[src/rtl/puf_soc_mux_sweep.sv]
// Sequencer for the PUF response mux: steps the select through every slot and samples each one.
// Latency: start to o_valid takes 1 + MUX_SZ*(S+1) cycles, where S is the settle count latched at start.
// No backpressure: o_valid is a 1-cycle pulse; i_start is ignored while busy, and i_abort drops the sweep.
module puf_soc_mux_sweep #(
  parameter int N_BIT  = 1,
  parameter int MUX_SZ = 16,
  parameter int CNT_W  = 8,
  parameter int SEL_W  = $clog2(MUX_SZ)
) (
  input  logic                    i_clk,
  input  logic                    i_rst_n,
  input  logic                    i_start,
  input  logic                    i_abort,
  input  logic [CNT_W-1:0]        i_settle_cyc,
  input  logic [N_BIT-1:0]        i_mux_data,
  output logic [SEL_W-1:0]        o_sel_mux,
  output logic [MUX_SZ*N_BIT-1:0] o_resp,
  output logic                    o_valid,
  output logic                    o_busy
);

  localparam logic [1:0] ST_IDLE   = 2'd0;
  localparam logic [1:0] ST_SETTLE = 2'd1;
  localparam logic [1:0] ST_SAMPLE = 2'd2;
  localparam logic [1:0] ST_DONE   = 2'd3;

  localparam logic [SEL_W-1:0] SEL_LAST = SEL_W'(MUX_SZ - 1);

  logic [1:0]              state;
  logic [SEL_W-1:0]        sel;
  logic [CNT_W-1:0]        cnt;
  logic [CNT_W-1:0]        settle_lat;
  logic [MUX_SZ*N_BIT-1:0] shadow;
  logic [MUX_SZ*N_BIT-1:0] shadow_nxt;
  logic [MUX_SZ*N_BIT-1:0] resp;
  logic                    valid;

  // Shadow word with the current slot replaced by the mux output, so the last
  // sample can be published to o_resp on the same edge that captures it.
  always_comb begin
    shadow_nxt = shadow;
    shadow_nxt[sel*N_BIT +: N_BIT] = i_mux_data;
  end

  // Sweep FSM: settle countdown, per-slot sampling, atomic publish of the word.
  always_ff @(posedge i_clk or negedge i_rst_n) begin
    if (!i_rst_n) begin
      state      <= ST_IDLE;
      sel        <= '0;
      cnt        <= '0;
      settle_lat <= '0;
      shadow     <= '0;
      resp       <= '0;
      valid      <= 1'b0;
    end else begin
      case (state)
        ST_IDLE: begin
          valid <= 1'b0;
          if (i_start && !i_abort) begin
            settle_lat <= i_settle_cyc;
            sel        <= '0;
            shadow     <= '0;
            if (i_settle_cyc != '0) begin
              cnt   <= i_settle_cyc;
              state <= ST_SETTLE;
            end else begin
              state <= ST_SAMPLE;
            end
          end
        end
        ST_SETTLE: begin
          if (i_abort) begin
            state  <= ST_IDLE;
            sel    <= '0;
            shadow <= '0;
          end else begin
            cnt <= cnt - CNT_W'(1);
            // cnt starts at S, so the state lasts exactly S cycles.
            if (cnt == CNT_W'(1)) begin
              state <= ST_SAMPLE;
            end
          end
        end
        ST_SAMPLE: begin
          if (i_abort) begin
            state  <= ST_IDLE;
            sel    <= '0;
            shadow <= '0;
          end else begin
            shadow <= shadow_nxt;
            if (sel == SEL_LAST) begin
              // The whole word goes out in one go together with the valid pulse.
              resp  <= shadow_nxt;
              valid <= 1'b1;
              sel   <= '0;
              state <= ST_DONE;
            end else begin
              sel <= sel + SEL_W'(1);
              if (settle_lat != '0) begin
                cnt   <= settle_lat;
                state <= ST_SETTLE;
              end else begin
                state <= ST_SAMPLE;
              end
            end
          end
        end
        ST_DONE: begin
          // Abort is deliberately ignored here; the word is already published.
          valid <= 1'b0;
          state <= ST_IDLE;
        end
        default: begin
          state <= ST_IDLE;
          valid <= 1'b0;
          sel   <= '0;
        end
      endcase
    end
  end

  // Outputs are direct register/state decodes.
  always_comb begin
    o_sel_mux = sel;
    o_resp    = resp;
    o_valid   = valid;
    o_busy    = (state != ST_IDLE);
  end

endmodule

[config.mk]
export PLATFORM = ihp-sg13g2
export DESIGN_NAME = puf_soc_mux_sweep
export DESIGN_NICKNAME = d
export VERILOG_FILES = /design/src/rtl/puf_soc_mux_sweep.sv
export SDC_FILE = /design/constraint.sdc
export NUM_CORES = 1
export LEC_CHECK = 0
export BUFFER_PORTS_ARGS = -buffer_cell sg13g2_buf_2
export CAP_MARGIN = 5
export CORE_MARGIN = 25
export CORE_UTILIZATION = 60
export DETAILED_ROUTE_END_ITERATION = 12
export GPL_ROUTABILITY_DRIVEN = 0
export PLACE_DENSITY_LB_ADDON = 0.15
export SLEW_MARGIN = 10
export SYNTH_ARGS = -nofsm -noshare
export SYNTH_HDL_FRONTEND = slang
export SYNTH_SLANG_ARGS = --single-unit
[constraint.sdc]
create_clock -name i_clk -period 2.4 [get_ports i_clk]
set_input_delay 0.24 -clock i_clk [delete_from_list [all_inputs] [get_ports i_clk]]
set_output_delay 0.24 -clock i_clk [all_outputs]
set_load 0.05 [all_outputs]
# Yosys cells after proc, flatten, opt, wreduce, memory -nomap -nowiden
# Cells that the tools add are included.
# word_totals
output_inout_bits	22
reg_bits	55
input_bits	13
# op_classes
add_sub_neg	2
mux	30
n_eq_ne	14
order_cmp	2
bitwise	1
n_reduce_logical	16
# op_table
operator	count
$mux 16	3
$mux 8	6
$pmux 16 s3	1
$pmux 8 s3	1
$bwmux 16	1
$mux 4	4
$ne 2x2->1 const B	8
$reduce_bool 8->1	2
$mux 2	7
$pmux 4 s3	1
$reduce_and 3->1	3
$eq 8x1->1 const B	1
$pmux 2 s4	1
$sub 8x1->8 const B	1
$reduce_and 7->1	1
$lt 4x5->1 const B	1
$add 4x1->4 const B	1
$demux 1 s4	1
$eq 2x2->1 const B	2
$eq 4x4->1 const B	1
$ge 4x1->1 const B	1
$reduce_and 2->1	2
$reduce_bool 2->1	2
$mux 1	3
9 further kinds	10

# Depth between registers and ports, before layout
# Gate-level depths: netlist of run 1.
# depth
ltp_word	7
mapped_depth	7
depth_no_buf	5

# Worst setup path after synthesis of run 1
# OpenSTA, ideal clock, no wires.
# synth_timing
path_kind	reg-to-reg
start	register sel[2] (netlist: o_sel_mux[2])
end	register cnt[0]
required_ns	2.278
path_buffers	2
setup_time_ns	0.122
slack_ns	0.999
stages_incl_launch_ff	7
t_arrival_ns	1.279
path_cell_list	dfrbpq_1 buf_8 nand4_1 and3_1 a221oi_1 buf_4 mux2_1
# synth_via
elab_chain_cells	3
# synth_rtl
element	line_no	source
start: declaration	30	logic [SEL_W-1:0] sel;
start signal: assignment	98	sel <= sel + SEL_W'(1);
$eq 4x4->1	91	if (sel == SEL_LAST) begin
$ne 2x2->1 (no line)	n/a	
$reduce_and 7->1 (no line)	n/a	
end signal: assignment	64	cnt <= i_settle_cyc;
end signal: assignment	77	cnt <= cnt - CNT_W'(1);
end signal: assignment	100	cnt <= settle_lat;
end: declaration	31	logic [CNT_W-1:0] cnt;
# No other way between the ends.
# A chain may end at the register's enable or synchronous reset.

# Worst setup path in the final report of run 1
# layout_timing
start	register state[0]
end	register resp[15] (netlist: o_resp[15])
# layout_via
elab_chain_cells	2
# layout_rtl
element	line_no	source
start: declaration	29	logic [1:0] state;
start signal: assignment	48	state <= ST_IDLE;
start signal: assignment	65	state <= ST_SETTLE;
start signal: assignment	67	state <= ST_SAMPLE;
$eq 2x2->1	56	case (state)
$reduce_and 3->1 (no line)	n/a	
end signal: assignment	93	resp <= shadow_nxt;
end: declaration	35	logic [MUX_SZ*N_BIT-1:0] resp;
# No other way between the ends.

==> results of run 1 <==
report_power, final:
group,internal [mW],total (mW),switching [mW]
Clock,0.141,0.322,0.181
Sequential,1.44,1.54,0.102
Combinational,0.284,0.674,0.390
flip-flops by register name, summed over array words and instances, names as in the netlist:
name	cells
o_valid	1
cnt	8
state	2
settle_lat	8
o_resp	16
o_sel_mux	4
shadow	15
worst register-to-register path: stages, from the launching register on:
cell and delay, ns:
sg13g2_dfrbpq_1 0.24, sg13g2_buf_1 0.16, sg13g2_nor2_1 0.11, sg13g2_nand2_1 0.23, sg13g2_nor2_2 0.23, sg13g2_buf_1 0.22, sg13g2_mux2_1 0.20
worst max-delay path by stage:
stage | depth (start not counted) | to | slack, ns
finish | 6 | o_resp[15] | 0.89
global route | 6 | o_resp[15] | 0.74
CTS | 6 | o_resp[15] | 0.89
detailed placement | 6 | o_resp[15] | 0.92
global placement | 6 | o_resp[15] | 0.97
floorplan | 6 | cnt[0] | 1.0
per-layer routing:
metal / share of wire (%) / GRT usage, % / up-vias
Metal5: 0 / 0 / -
Metal3: 50 / 11.03 / 20
Metal4: 1.2 / 0 / 0
Metal1: - / - / 1228
Metal2: 48 / 14.54 / 1057
metrics by stage:
stage	power [mW]	setup WS [ns]	area, um^2
2_1_floorplan	2.050	0.9986	5363
3_3_place_gp	2.216	0.9719	5701
3_5_place_dp	2.223	0.9186	5701
4_1_cts	2.542	0.8916	5842
5_1_grt	2.674	0.7444	5842
6_report	2.536	0.8947	5842
final cells by class:
class                           instances  share of cell area [%]
Multi-Input combinational cell        226                   42.08
Sequential cell                        54                   45.28
Timing Repair Buffer                   61                   8.634
Inverter                               17                   1.584
Clock buffer                            9                   2.236
Clock inverter                          2                  0.1863
cell families (layout without fill, tap and decap cells):
family / after synthesis / count (layout) / synth area share (%)
compound gates: 65 / 65 / 12.14
xor+xnor: 1 / 1 / 0.2706
buf+inv: 31 / 89 / 4.838
flops: 54 / 54 / 49.33
mux: 47 / 47 / 15.90
simple gates: 113 / 113 / 17.52
cell usage in the layout (no fill, tap or decap):
cell	count
sg13g2_nor2_1	18
sg13g2_a21oi_1	10
sg13g2_a22oi_1	7
sg13g2_inv_1	19
sg13g2_nand2_1	48
sg13g2_nor2_2	1
sg13g2_nand2b_1	10
sg13g2_and3_1	1
sg13g2_and2_1	6
sg13g2_nor3_1	3
sg13g2_nor2b_1	8
sg13g2_nand3_1	5
sg13g2_buf_2	34
sg13g2_or3_1	2
sg13g2_dfrbpq_1	54
sg13g2_nor4_1	7
sg13g2_buf_4	9
sg13g2_or4_1	1
sg13g2_buf_1	27
sg13g2_nand4_1	2
sg13g2_a221oi_1	1
sg13g2_o21ai_1	35
sg13g2_or2_1	1
sg13g2_mux2_1	47
sg13g2_a21o_1	12
sg13g2_xnor2_1	1
==> reports/qor.csv, run 1 <==
stage,metric,value,unit
synthesis,top post-synthesis cells by count,"54 x sg13g2_dfrbpq_1, 48 x sg13g2_nand2_1, 47 x sg13g2_mux2_1, 35 x sg13g2_o21ai_1, 18 x sg13g2_nor2_1",
worst_setup_path,Arrival @ worst endpoint,1.63,ns
placement,dpl cells,358,
global_route,leftover overflow at the end of global routing,0,
worst_setup_path,Crit path buffers/inverters,2,
timing,Least-Margin Pin Slew,0.3918,ns
synthesis,post-synth cell types,27,
timing,clock period minus worst slack,1.505,ns
clock_network,number of setup buffers added after CTS,0,
placement,Detailed Place HPWL,7399,um
worst_setup_path,Worst path slowest cell,sg13g2_dfrbpq_1,
detailed_routing,post-route ant nets,0,
clock_network,total of cells resized after clock tree synthesis,0,
synthesis,post-synth top area cell,sg13g2_dfrbpq_1,
synthesis,top area cells in the synthesized netlist,"sg13g2_dfrbpq_1 49%, sg13g2_mux2_1 16%, sg13g2_nand2_1 6.5%",
cells_and_area,area used by multi-input combinational logic,0.002459,mm^2
timing,final cycle utilization of the critical path,62.72,%
timing,number of failing hold endpoints at the final stage,0,
timing,unrepaired setup endpoints after global routing,false,
timing,maximum achievable frequency,664.3,MHz
detailed_routing,Metal4 wirelength from detailed routing,115,um
worst_setup_path,Worst setup startpoint,state[0],
global_route,initial antenna violation count,0,
worst_setup_path,source of the worst register-to-register timing path,state[0],
cells_and_area,Syn-to-layout area delta,8.931,%
worst_setup_path,Critical Path Max Stage Delay,0.24,ns
worst_setup_path,logic depth of the worst register-to-register path,6,
die,Die H,144.5,um
synthesis,synthesized instance count,311,
die,Die Wd,144.5,um
worst_setup_path,flop-to-flop setup slack,0.89,ns
timing,pins over their fanout limit,0,
timing,Hold Worst Slack,0.2256,ns
timing,count of final max-slew check failures,0,
global_route,total routing resource utilization after global routing,6.305,%
cells_and_area,n_diodes,0,
die,# IOs,35,
synthesis,number of synthesized register bits,54,
detailed_routing,Metal2 routed wirelength after detailed routing,4522,um
detailed_routing,drt pass-1 iters,4,
synthesis,total of warnings raised by yosys,1,
clock_network,clock slew at reported path FFs,0.05,ns
synthesis,most frequent cell after synthesis,sg13g2_dfrbpq_1,
clock_network,Max Buffers Root-to-Sink,2,
placement,number of buffers inserted by port buffering,34,
clock_network,Clock Latency Late Sink,0.24,ns
detailed_routing,routed length on Metal3,4717,um
cells_and_area,utilization after layout,68.45,%
clock_network,clock net sink count,54,
cells_and_area,ratio of cells with drive above 1 in the final layout,11.92,%
worst_setup_path,crit path cell chain,"buf_1, nor2_1, nand2_1, nor2_2, buf_1, mux2_1",
outcome,run status,finished clean,
synthesis,Synth Cell Area,0.005363,mm^2
clock_network,clock tree from TritonCTS,done,
die,well-tap cell count,0,
hold_path,end point of the most critical hold path,settle_lat[2],
global_route,maximum number of pins on one net before global-route repair,9,
detailed_routing,wire length reported by the detailed router,9355,um
clock_network,hold buffers post-CTS,0,
die,die footprint,0.02089,mm^2
clock_network,H-tree depth,3,
detailed_routing,post-DR vias/cell,6.247,
worst_setup_path,CP Capture Type,flip-flop,
hold_path,hold depth,2,
worst_setup_path,category of the most critical setup path,reg -> reg,
cells_and_area,post-layout net count,382,
pwr,Worst IR Drop VDD,3.400,mV
cells_and_area,storage element area,0.002645,mm^2
pwr,P per Cell Area,434.0,mW/mm^2
pwr,leakage power figure,198.4,nW
die,Core Box Area,0.008535,mm^2
detailed_routing,detailed-route wire length per cell,25.35,um
global_route,number of global-route vias before repair,2519,
clock_network,total CTS buffers,9,
hold_path,worst hold start,i_settle_cyc[2],
worst_setup_path,required time of the worst setup path,2.52,ns
run,maxcap violations,0,
worst_setup_path,worst reg2reg endpoint,o_resp[15],
die,Starting Density,62.84,%
cells_and_area,non-filler instance count after layout,369,
synthesis,synthesized area per cell,17.25,um^2
worst_setup_path,"delay-heaviest family, CP",simple AND/OR/NAND/NOR gates,
synthesis,number of nets produced by synthesis,324,
worst_setup_path,most used cell along the critical path,sg13g2_buf_1,
synthesis,flip-flop cell with the highest count after synthesis,sg13g2_dfrbpq_1,
die,Rows,24,
synthesis,sequential share of the synthesized area,49.33,%
detailed_routing,DRC Markers,0,
synthesis,post-synth top area share,49.33,%
timing,setup_tns,0,ns
hold_path,worst hold path type,in -> reg,
timing,setup violation total in the final timing report,0,
detailed_routing,detailed router's first-iteration violation count,152,
timing,Setup Skew,0.005548,ns
detailed_routing,total number of vias,2305,
worst_setup_path,Setup crit start kind,flip-flop,
cells_and_area,number of filler instances in the final layout,424,
global_route,first-pass GRT wire length,15290,um
worst_setup_path,maximum fanout along the worst path,8,
clock_network,clock root buffer master,sg13g2_buf_4,
timing,tightest slew margin relative to the limit,84.37,%
(Power assumes the default switching activity.)
==> run 2: changes to the inputs <==
--- a/config.mk
+++ b/config.mk
@@ -8,7 +8,7 @@
 export BUFFER_PORTS_ARGS = -buffer_cell sg13g2_buf_2
 export CAP_MARGIN = 5
 export CORE_MARGIN = 25
-export CORE_UTILIZATION = 60
+export CORE_UTILIZATION = 53
 export DETAILED_ROUTE_END_ITERATION = 12
 export GPL_ROUTABILITY_DRIVEN = 0
 export PLACE_DENSITY_LB_ADDON = 0.15
==> constraint.sdc (replaced) <==
create_clock -name i_clk -period 1.3 [get_ports i_clk]
set_input_delay 0.13 -clock i_clk [delete_from_list [all_inputs] [get_ports i_clk]]
set_output_delay 0.13 -clock i_clk [all_outputs]
set_load 0.05 [all_outputs]
==> run 2 against run 1 <==
  * Clock-buffer cell count rose by 4
  * Non-clock buffer count is 12 higher
  * Clock skew grew 0.00073 ns
  * Clock power up 110%
  * Maximum frequency up 21%
  * Flip-flop and latch count unchanged
  * Cell area rose by 3.2%
  * Sequential share of layout area fell by 1.3 points
  * Combinational power increased by 100%
  * Highest routed layer unchanged
  * Power is 92% higher
  * Critical path depth decreased by 1
==> reports/qor.csv, run 2 (synthesis results as in run 1) <==
stage,metric,value,unit,change
clock_network,H-tree depth,3,,unchanged
pwr,total power of the final layout,4.877,mW,+92%
cells_and_area,max reg flops,16,,unchanged
worst_setup_path,Worst path slowest cell,sg13g2_a221oi_1,,
global_route,total routing resource utilization after global routing,6.222,%,-0.083 points
detailed_routing,post-DR vias/cell,6.223,,-0.37%
pwr,leakage power figure,267.0,nW,+35%
cells_and_area,final instance area,0.006031,mm^2,+3.2%
global_route,initial antenna violation count,0,,unchanged
die,Rows,26,,+8.3%
timing,Hold Worst Slack,0.1065,ns,-0.1191 ns
clock_network,total CTS buffers,9,,unchanged
timing,tightest slew margin relative to the limit,86.32,%,+1.9 points
die,Die H,150.6,um,+4.2%
hold_path,end point of the most critical hold path,settle_lat[0],,
die,Core Box Area,0.009812,mm^2,+15%
worst_setup_path,worst reg2reg endpoint,cnt[0],,
detailed_routing,drt pass-1 iters,4,,unchanged
clock_network,clock slew at reported path FFs,0.06,ns,about the same
global_route,leftover overflow at the end of global routing,0,,unchanged
timing,Setup Skew,0.006279,ns,+0.0007310 ns
global_route,first-pass GRT wire length,15830,um,+3.5%
timing,final critical-path setup slack,0.05223,ns,-0.8425 ns
timing,setup_tns,0,ns,unchanged
cells_and_area,ratio of cells with drive above 1 in the final layout,15.58,%,+3.7 points
clock_network,hold buffers post-CTS,0,,unchanged
worst_setup_path,CP Capture Type,flip-flop,,
worst_setup_path,source of the worst register-to-register timing path,settle_lat[3],,
detailed_routing,detailed-route wire length per cell,25.18,um,-0.66%
placement,Worst Setup Slack post-DPL,0.03606,ns,-0.8826 ns
cells_and_area,post-layout net count,394,,+3.1%
timing,Least-Margin Pin Slew,0.3431,ns,-0.04871 ns
worst_setup_path,flop-to-flop setup slack,0.05,ns,-0.84 ns
die,Starting Density,54.66,%,-8.2 points
timing,number of failing hold endpoints at the final stage,0,,unchanged
die,Die Wd,150.6,um,+4.2%
timing,pins over their fanout limit,0,,unchanged
global_route,number of global-route vias before repair,2521,,+0.079%
worst_setup_path,Setup crit start kind,flip-flop,,
worst_setup_path,Arrival @ worst endpoint,1.38,ns,-0.25 ns
clock_network,clock root buffer master,sg13g2_buf_4,,
worst_setup_path,Crit path buffers/inverters,1,,-1
die,die footprint,0.02268,mm^2,+8.5%
detailed_routing,wire length reported by the detailed router,9696,um,+3.6%
detailed_routing,post-route ant nets,0,,unchanged
detailed_routing,DRC Markers,0,,unchanged
detailed_routing,detailed router's first-iteration violation count,128,,-16%
hold_path,hold depth,2,,unchanged
hold_path,worst hold path type,in -> reg,,
cells_and_area,"most common cell after layout, fill and taps aside",sg13g2_dfrbpq_1,,
cells_and_area,Syn-to-layout area delta,12.45,%,
cells_and_area,n_diodes,0,,unchanged
clock_network,Max Buffers Root-to-Sink,2,,unchanged
timing,setup violation total in the final timing report,0,,unchanged
worst_setup_path,required time of the worst setup path,1.43,ns,-1.09 ns
hold_path,worst hold start,i_settle_cyc[0],,
timing,final cycle utilization of the critical path,95.98,%,+33 points
pwr,Worst IR Drop VDD,7.690,mV,+130%
worst_setup_path,maximum fanout along the worst path,4,,-4
clock_network,Clock Latency Late Sink,0.24,ns,about the same
outcome,run status,finished clean,,
clock_network,clock tree from TritonCTS,done,,
detailed_routing,total number of vias,2396,,+3.9%
placement,placed cell areas,0.005831,mm^2,+2.3%
run,maxcap violations,0,,unchanged
die,well-tap cell count,0,,unchanged
worst_setup_path,category of the most critical setup path,reg -> reg,,
placement,Detailed Place HPWL,7647,um,+3.3%
timing,clock period minus worst slack,1.248,ns,-0.2575 ns
worst_setup_path,logic depth of the worst register-to-register path,5,,-1
worst_setup_path,"delay-heaviest family, CP",simple AND/OR/NAND/NOR gates,,
worst_setup_path,crit path cell chain,"nor4_1, nand2_1, a221oi_1, buf_2, mux2_1",,
global_route,maximum number of pins on one net before global-route repair,9,,unchanged
worst_setup_path,Critical Path Max Stage Delay,0.27,ns,+0.03 ns
die,# IOs,35,,unchanged
timing,maximum achievable frequency,801.4,MHz,+21%
clock_network,clock net sink count,54,,unchanged
placement,number of buffers inserted by port buffering,34,,unchanged
timing,count of final max-slew check failures,0,,unchanged
cells_and_area,most frequent cells in the layout,"50 x sg13g2_dfrbpq_1, 48 x sg13g2_nand2_1, 47 x sg13g2_mux2_1",,
pwr,P per Cell Area,808.7,mW/mm^2,+86%
run 2: changes by cell type in the layout (fill, tap and decap cells not counted), sizes merged:
cell,before,now
buf,70,86
run 2: worst max-delay path by stage:
stage / depth (start not counted) / end / slack [ns] / startpoint
after floorplan: 6 / cnt[0] / 0.003 / o_sel_mux[2]
after global placement: 5 / cnt[3] / 0.08 / settle_lat[0]
after detailed placement: 5 / cnt[0] / 0.04 / settle_lat[0]
after CTS: 5 / cnt[0] / 0.03 / settle_lat[3]
after global routing: 5 / cnt[0] / -0.02 / settle_lat[3]
final: 5 / cnt[0] / 0.05 / settle_lat[3]
run 2: repair_timing:
action | in CTS | in global routing
endpoints found under the setup margin | 0 | 11
gates resized for setup | 0 | 4
setup buffers | 0 | 3
endpoints found under the hold margin | 0 | 0
run 2: final cells by class:
| class | instances | area (um^2) |
|---|---|---|
| clock buffer | 13 | 159.7 |
| clock inverter | 2 | 10.89 |
| fill | 515 | 3781 |
| inverter | 17 | 92.53 |
| multi-input combinational | 226 | 2459 |
| sequential | 54 | 2653 |
| timing repair buffer | 73 | 656.8 |
run 2: stage by stage:
| stage | utilization, % | cells |
|---|---|---|
| after global routing | 61.46 | 385 |
| after detailed placement | 59.43 | 367 |
| after floorplan | - | 311 |
| after CTS | 61.17 | 382 |
| after global placement | 59.43 | 367 |
| final | 61.46 | 385 |
run 2: layer usage:
metal / track usage [%] / wire (um) / vias to the layer above
Metal1: - / - / 1257
Metal2: 15.94 / 5107 / 1080
Metal3: 9.619 / 4303 / 59
Metal4: 0.08259 / 285 / 0
Metal5: 0 / 0 / -
run 2: where the power goes:
part	switching, mW	internal [mW]
clock network	0.375	0.295
registers	0.181	2.66
logic	0.748	0.623
total	1.30	3.57
==> run 3: changes to the inputs <==
--- a/config.mk
+++ b/config.mk
@@ -7,11 +7,14 @@
 export LEC_CHECK = 0
 export BUFFER_PORTS_ARGS = -buffer_cell sg13g2_buf_2
 export CAP_MARGIN = 5
+export CELL_PAD_IN_SITES_DETAIL_PLACEMENT = 1
+export CELL_PAD_IN_SITES_GLOBAL_PLACEMENT = 2
 export CORE_MARGIN = 25
-export CORE_UTILIZATION = 53
+export CORE_UTILIZATION = 36
 export DETAILED_ROUTE_END_ITERATION = 12
 export GPL_ROUTABILITY_DRIVEN = 0
 export PLACE_DENSITY_LB_ADDON = 0.15
+export RECOVER_POWER = 50
 export SLEW_MARGIN = 10
 export SYNTH_ARGS = -nofsm -noshare
 export SYNTH_HDL_FRONTEND = slang
==> run 3 against run 2 <==
  * Register-to-register slack improved by 0.02 ns
  * Via count down 0.71%
  * Core utilization decreased by 19 points
  * Non-clock buffer count rose by 3
  * Flip-flop and latch count stayed put
  * Critical path type unchanged
  * Largest cell class unchanged
  * Sequential power barely moved
  * Maximum frequency grew 1.6%
  * Highest routed layer unchanged
  * Clock skew is 0.00067 ns lower
  * Global-route usage decreased by 0.96 points
  * First-iteration DRC count shrank 20%
  * Setup slack gained 0.019 ns
  * Wire length increased by 13%
==> reports/qor.csv, run 3 (synthesis results as in run 1) <==
stage,metric,value,unit,change
detailed_routing,drt pass-1 iters,4,,unchanged
timing,maximum achievable frequency,814.0,MHz,+1.6%
worst_setup_path,Arrival @ worst endpoint,1.35,ns,-0.03 ns
clock_network,clock slew at reported path FFs,0.05,ns,about the same
placement,number of buffers inserted by port buffering,34,,unchanged
cells_and_area,utilization after layout,42.23,%,-19 points
die,well-tap cell count,0,,unchanged
global_route,number of global-route vias before repair,2736,,+8.5%
cells_and_area,Syn-to-layout area delta,12.04,%,
clock_network,clock tree from TritonCTS,done,,
global_route,maximum number of pins on one net before global-route repair,9,,unchanged
clock_network,H-tree depth,3,,unchanged
pwr,total power of the final layout,4.870,mW,-0.15%
timing,unrepaired setup endpoints after global routing,false,,
timing,pins over their fanout limit,0,,unchanged
detailed_routing,post-route ant nets,0,,unchanged
hold_path,worst hold path type,in -> reg,,
timing,Setup Skew,0.005606,ns,-0.0006732 ns
timing,setup violation total in the final timing report,0,,unchanged
worst_setup_path,Setup crit start kind,flip-flop,,
clock_network,clock root buffer master,sg13g2_buf_4,,
cells_and_area,max reg flops,16,,unchanged
die,# IOs,35,,unchanged
die,Core Box Area,0.01423,mm^2,+45%
detailed_routing,detailed router's first-iteration violation count,103,,-20%
timing,number of failing hold endpoints at the final stage,0,,unchanged
global_route,total routing resource utilization after global routing,5.266,%,-0.96 points
clock_network,clock net sink count,54,,unchanged
cells_and_area,ratio of cells with drive above 1 in the final layout,12.08,%,-3.5 points
die,Starting Density,37.69,%,-17 points
die,die footprint,0.02960,mm^2,+31%
cells_and_area,n_diodes,0,,unchanged
global_route,initial antenna violation count,0,,unchanged
pwr,P per Cell Area,810.4,mW/mm^2,+0.21%
detailed_routing,wire length reported by the detailed router,10930,um,+13%
timing,final cycle utilization of the critical path,94.50,%,-1.5 points
cells_and_area,most frequent cells in the layout,"50 x sg13g2_buf_1, 50 x sg13g2_dfrbpq_1, 48 x sg13g2_nand2_1",,
clock_network,Max Buffers Root-to-Sink,2,,unchanged
clock_network,Clock Latency Late Sink,0.24,ns,about the same
global_route,leftover overflow at the end of global routing,0,,unchanged
placement,Detailed Place HPWL,8724,um,+14%
timing,tightest slew margin relative to the limit,89.27,%,+3.0 points
detailed_routing,detailed-route wire length per cell,28.11,um,+12%
worst_setup_path,flop-to-flop setup slack,0.07,ns,+0.02 ns
die,Die Wd,172.1,um,+14%
clock_network,total CTS buffers,9,,unchanged
detailed_routing,post-DR vias/cell,6.116,,-1.7%
cells_and_area,post-layout net count,397,,+0.76%
detailed_routing,total number of vias,2379,,-0.71%
timing,Least-Margin Pin Slew,0.2690,ns,-0.07417 ns
timing,setup_tns,0,ns,unchanged
die,Rows,31,,+19%
timing,clock period minus worst slack,1.229,ns,-0.01924 ns
die,Die H,172.1,um,+14%
run,maxcap violations,0,,unchanged
global_route,first-pass GRT wire length,17590,um,+11%
clock_network,number of setup buffers added after CTS,0,,unchanged
outcome,run status,finished clean,,
pwr,leakage power figure,504.4,nW,+89%
pwr,Worst IR Drop VDD,11.44,mV,+49%
worst_setup_path,maximum fanout along the worst path,8,,+4
worst_setup_path,CP Capture Type,flip-flop,,
worst_setup_path,required time of the worst setup path,1.43,ns,about the same
worst_setup_path,category of the most critical setup path,reg -> reg,,
timing,count of final max-slew check failures,0,,unchanged
clock_network,hold buffers post-CTS,0,,unchanged
detailed_routing,DRC Markers,0,,unchanged
-- run 3: layout make-up --
class	count	area [um^2]
clock buffers	14	166.9
repair buffers	76	613.3
inverters	17	92.53
clock inverters	2	10.89
flip-flops and latches	54	2653
multi-input cells	226	2473
fillers	1004	8221
-- run 3: power by group --
part           internal [mW]  total [mW]  switching [mW]
registers               2.66        2.83           0.176
logic                  0.580        1.36           0.775
clock network          0.303       0.684           0.380
-- run 3: timing repair --
| item | 4_1_cts | 5_1_grt |
|---|---|---|
| resized for setup | 1 | 5 |
| setup endpoints to repair | 1 | 8 |
| gates cloned | 0 | 0 |
| pin swaps | 0 | 0 |
-- run 3: critical path, stage by stage (launching register included) --
cell	delay (ns)
sg13g2_dfrbpq_1	0.23
sg13g2_buf_2	0.16
sg13g2_buf_1	0.19
sg13g2_mux2_1	0.20
sg13g2_a22oi_1	0.14
sg13g2_o21ai_1	0.08
sg13g2_mux2_1	0.12
-- run 3: worst paths after layout --
path,startpoint,endpoint,cells after the start
max in group asynchronous,i_rst_n,cnt[6],3
worst min-delay path,i_settle_cyc[6],settle_lat[6],2
worst max register to register,state[0],cnt[3],6
worst max-delay path,state[0],cnt[3],6
min in group asynchronous,i_rst_n,o_resp[12],1
worst min register to register,shadow[10],shadow[10],2
-- run 3: through the flow --
step	instance area (um^2)	hold slack, ns	instances	setup slack, ns
floorplan	5371	0.2270	311	0.003007
CTS	6017	0.09369	389	0.02021
global placement	5837	0.2871	373	0.06743
finish	6009	0.1077	389	0.07146
detailed placement	5837	0.2911	373	0.06020
global route	6009	0.08222	389	0.008122
-- run 3: routing by layer --
metal | routed length (um) | global-route usage, % | share of wire (%)
Metal4 | 33 | 0 | 0.30
Metal3 | 5209 | 9.147 | 48
Metal2 | 5690 | 12.23 | 52
Metal5 | 0 | 0 | 0
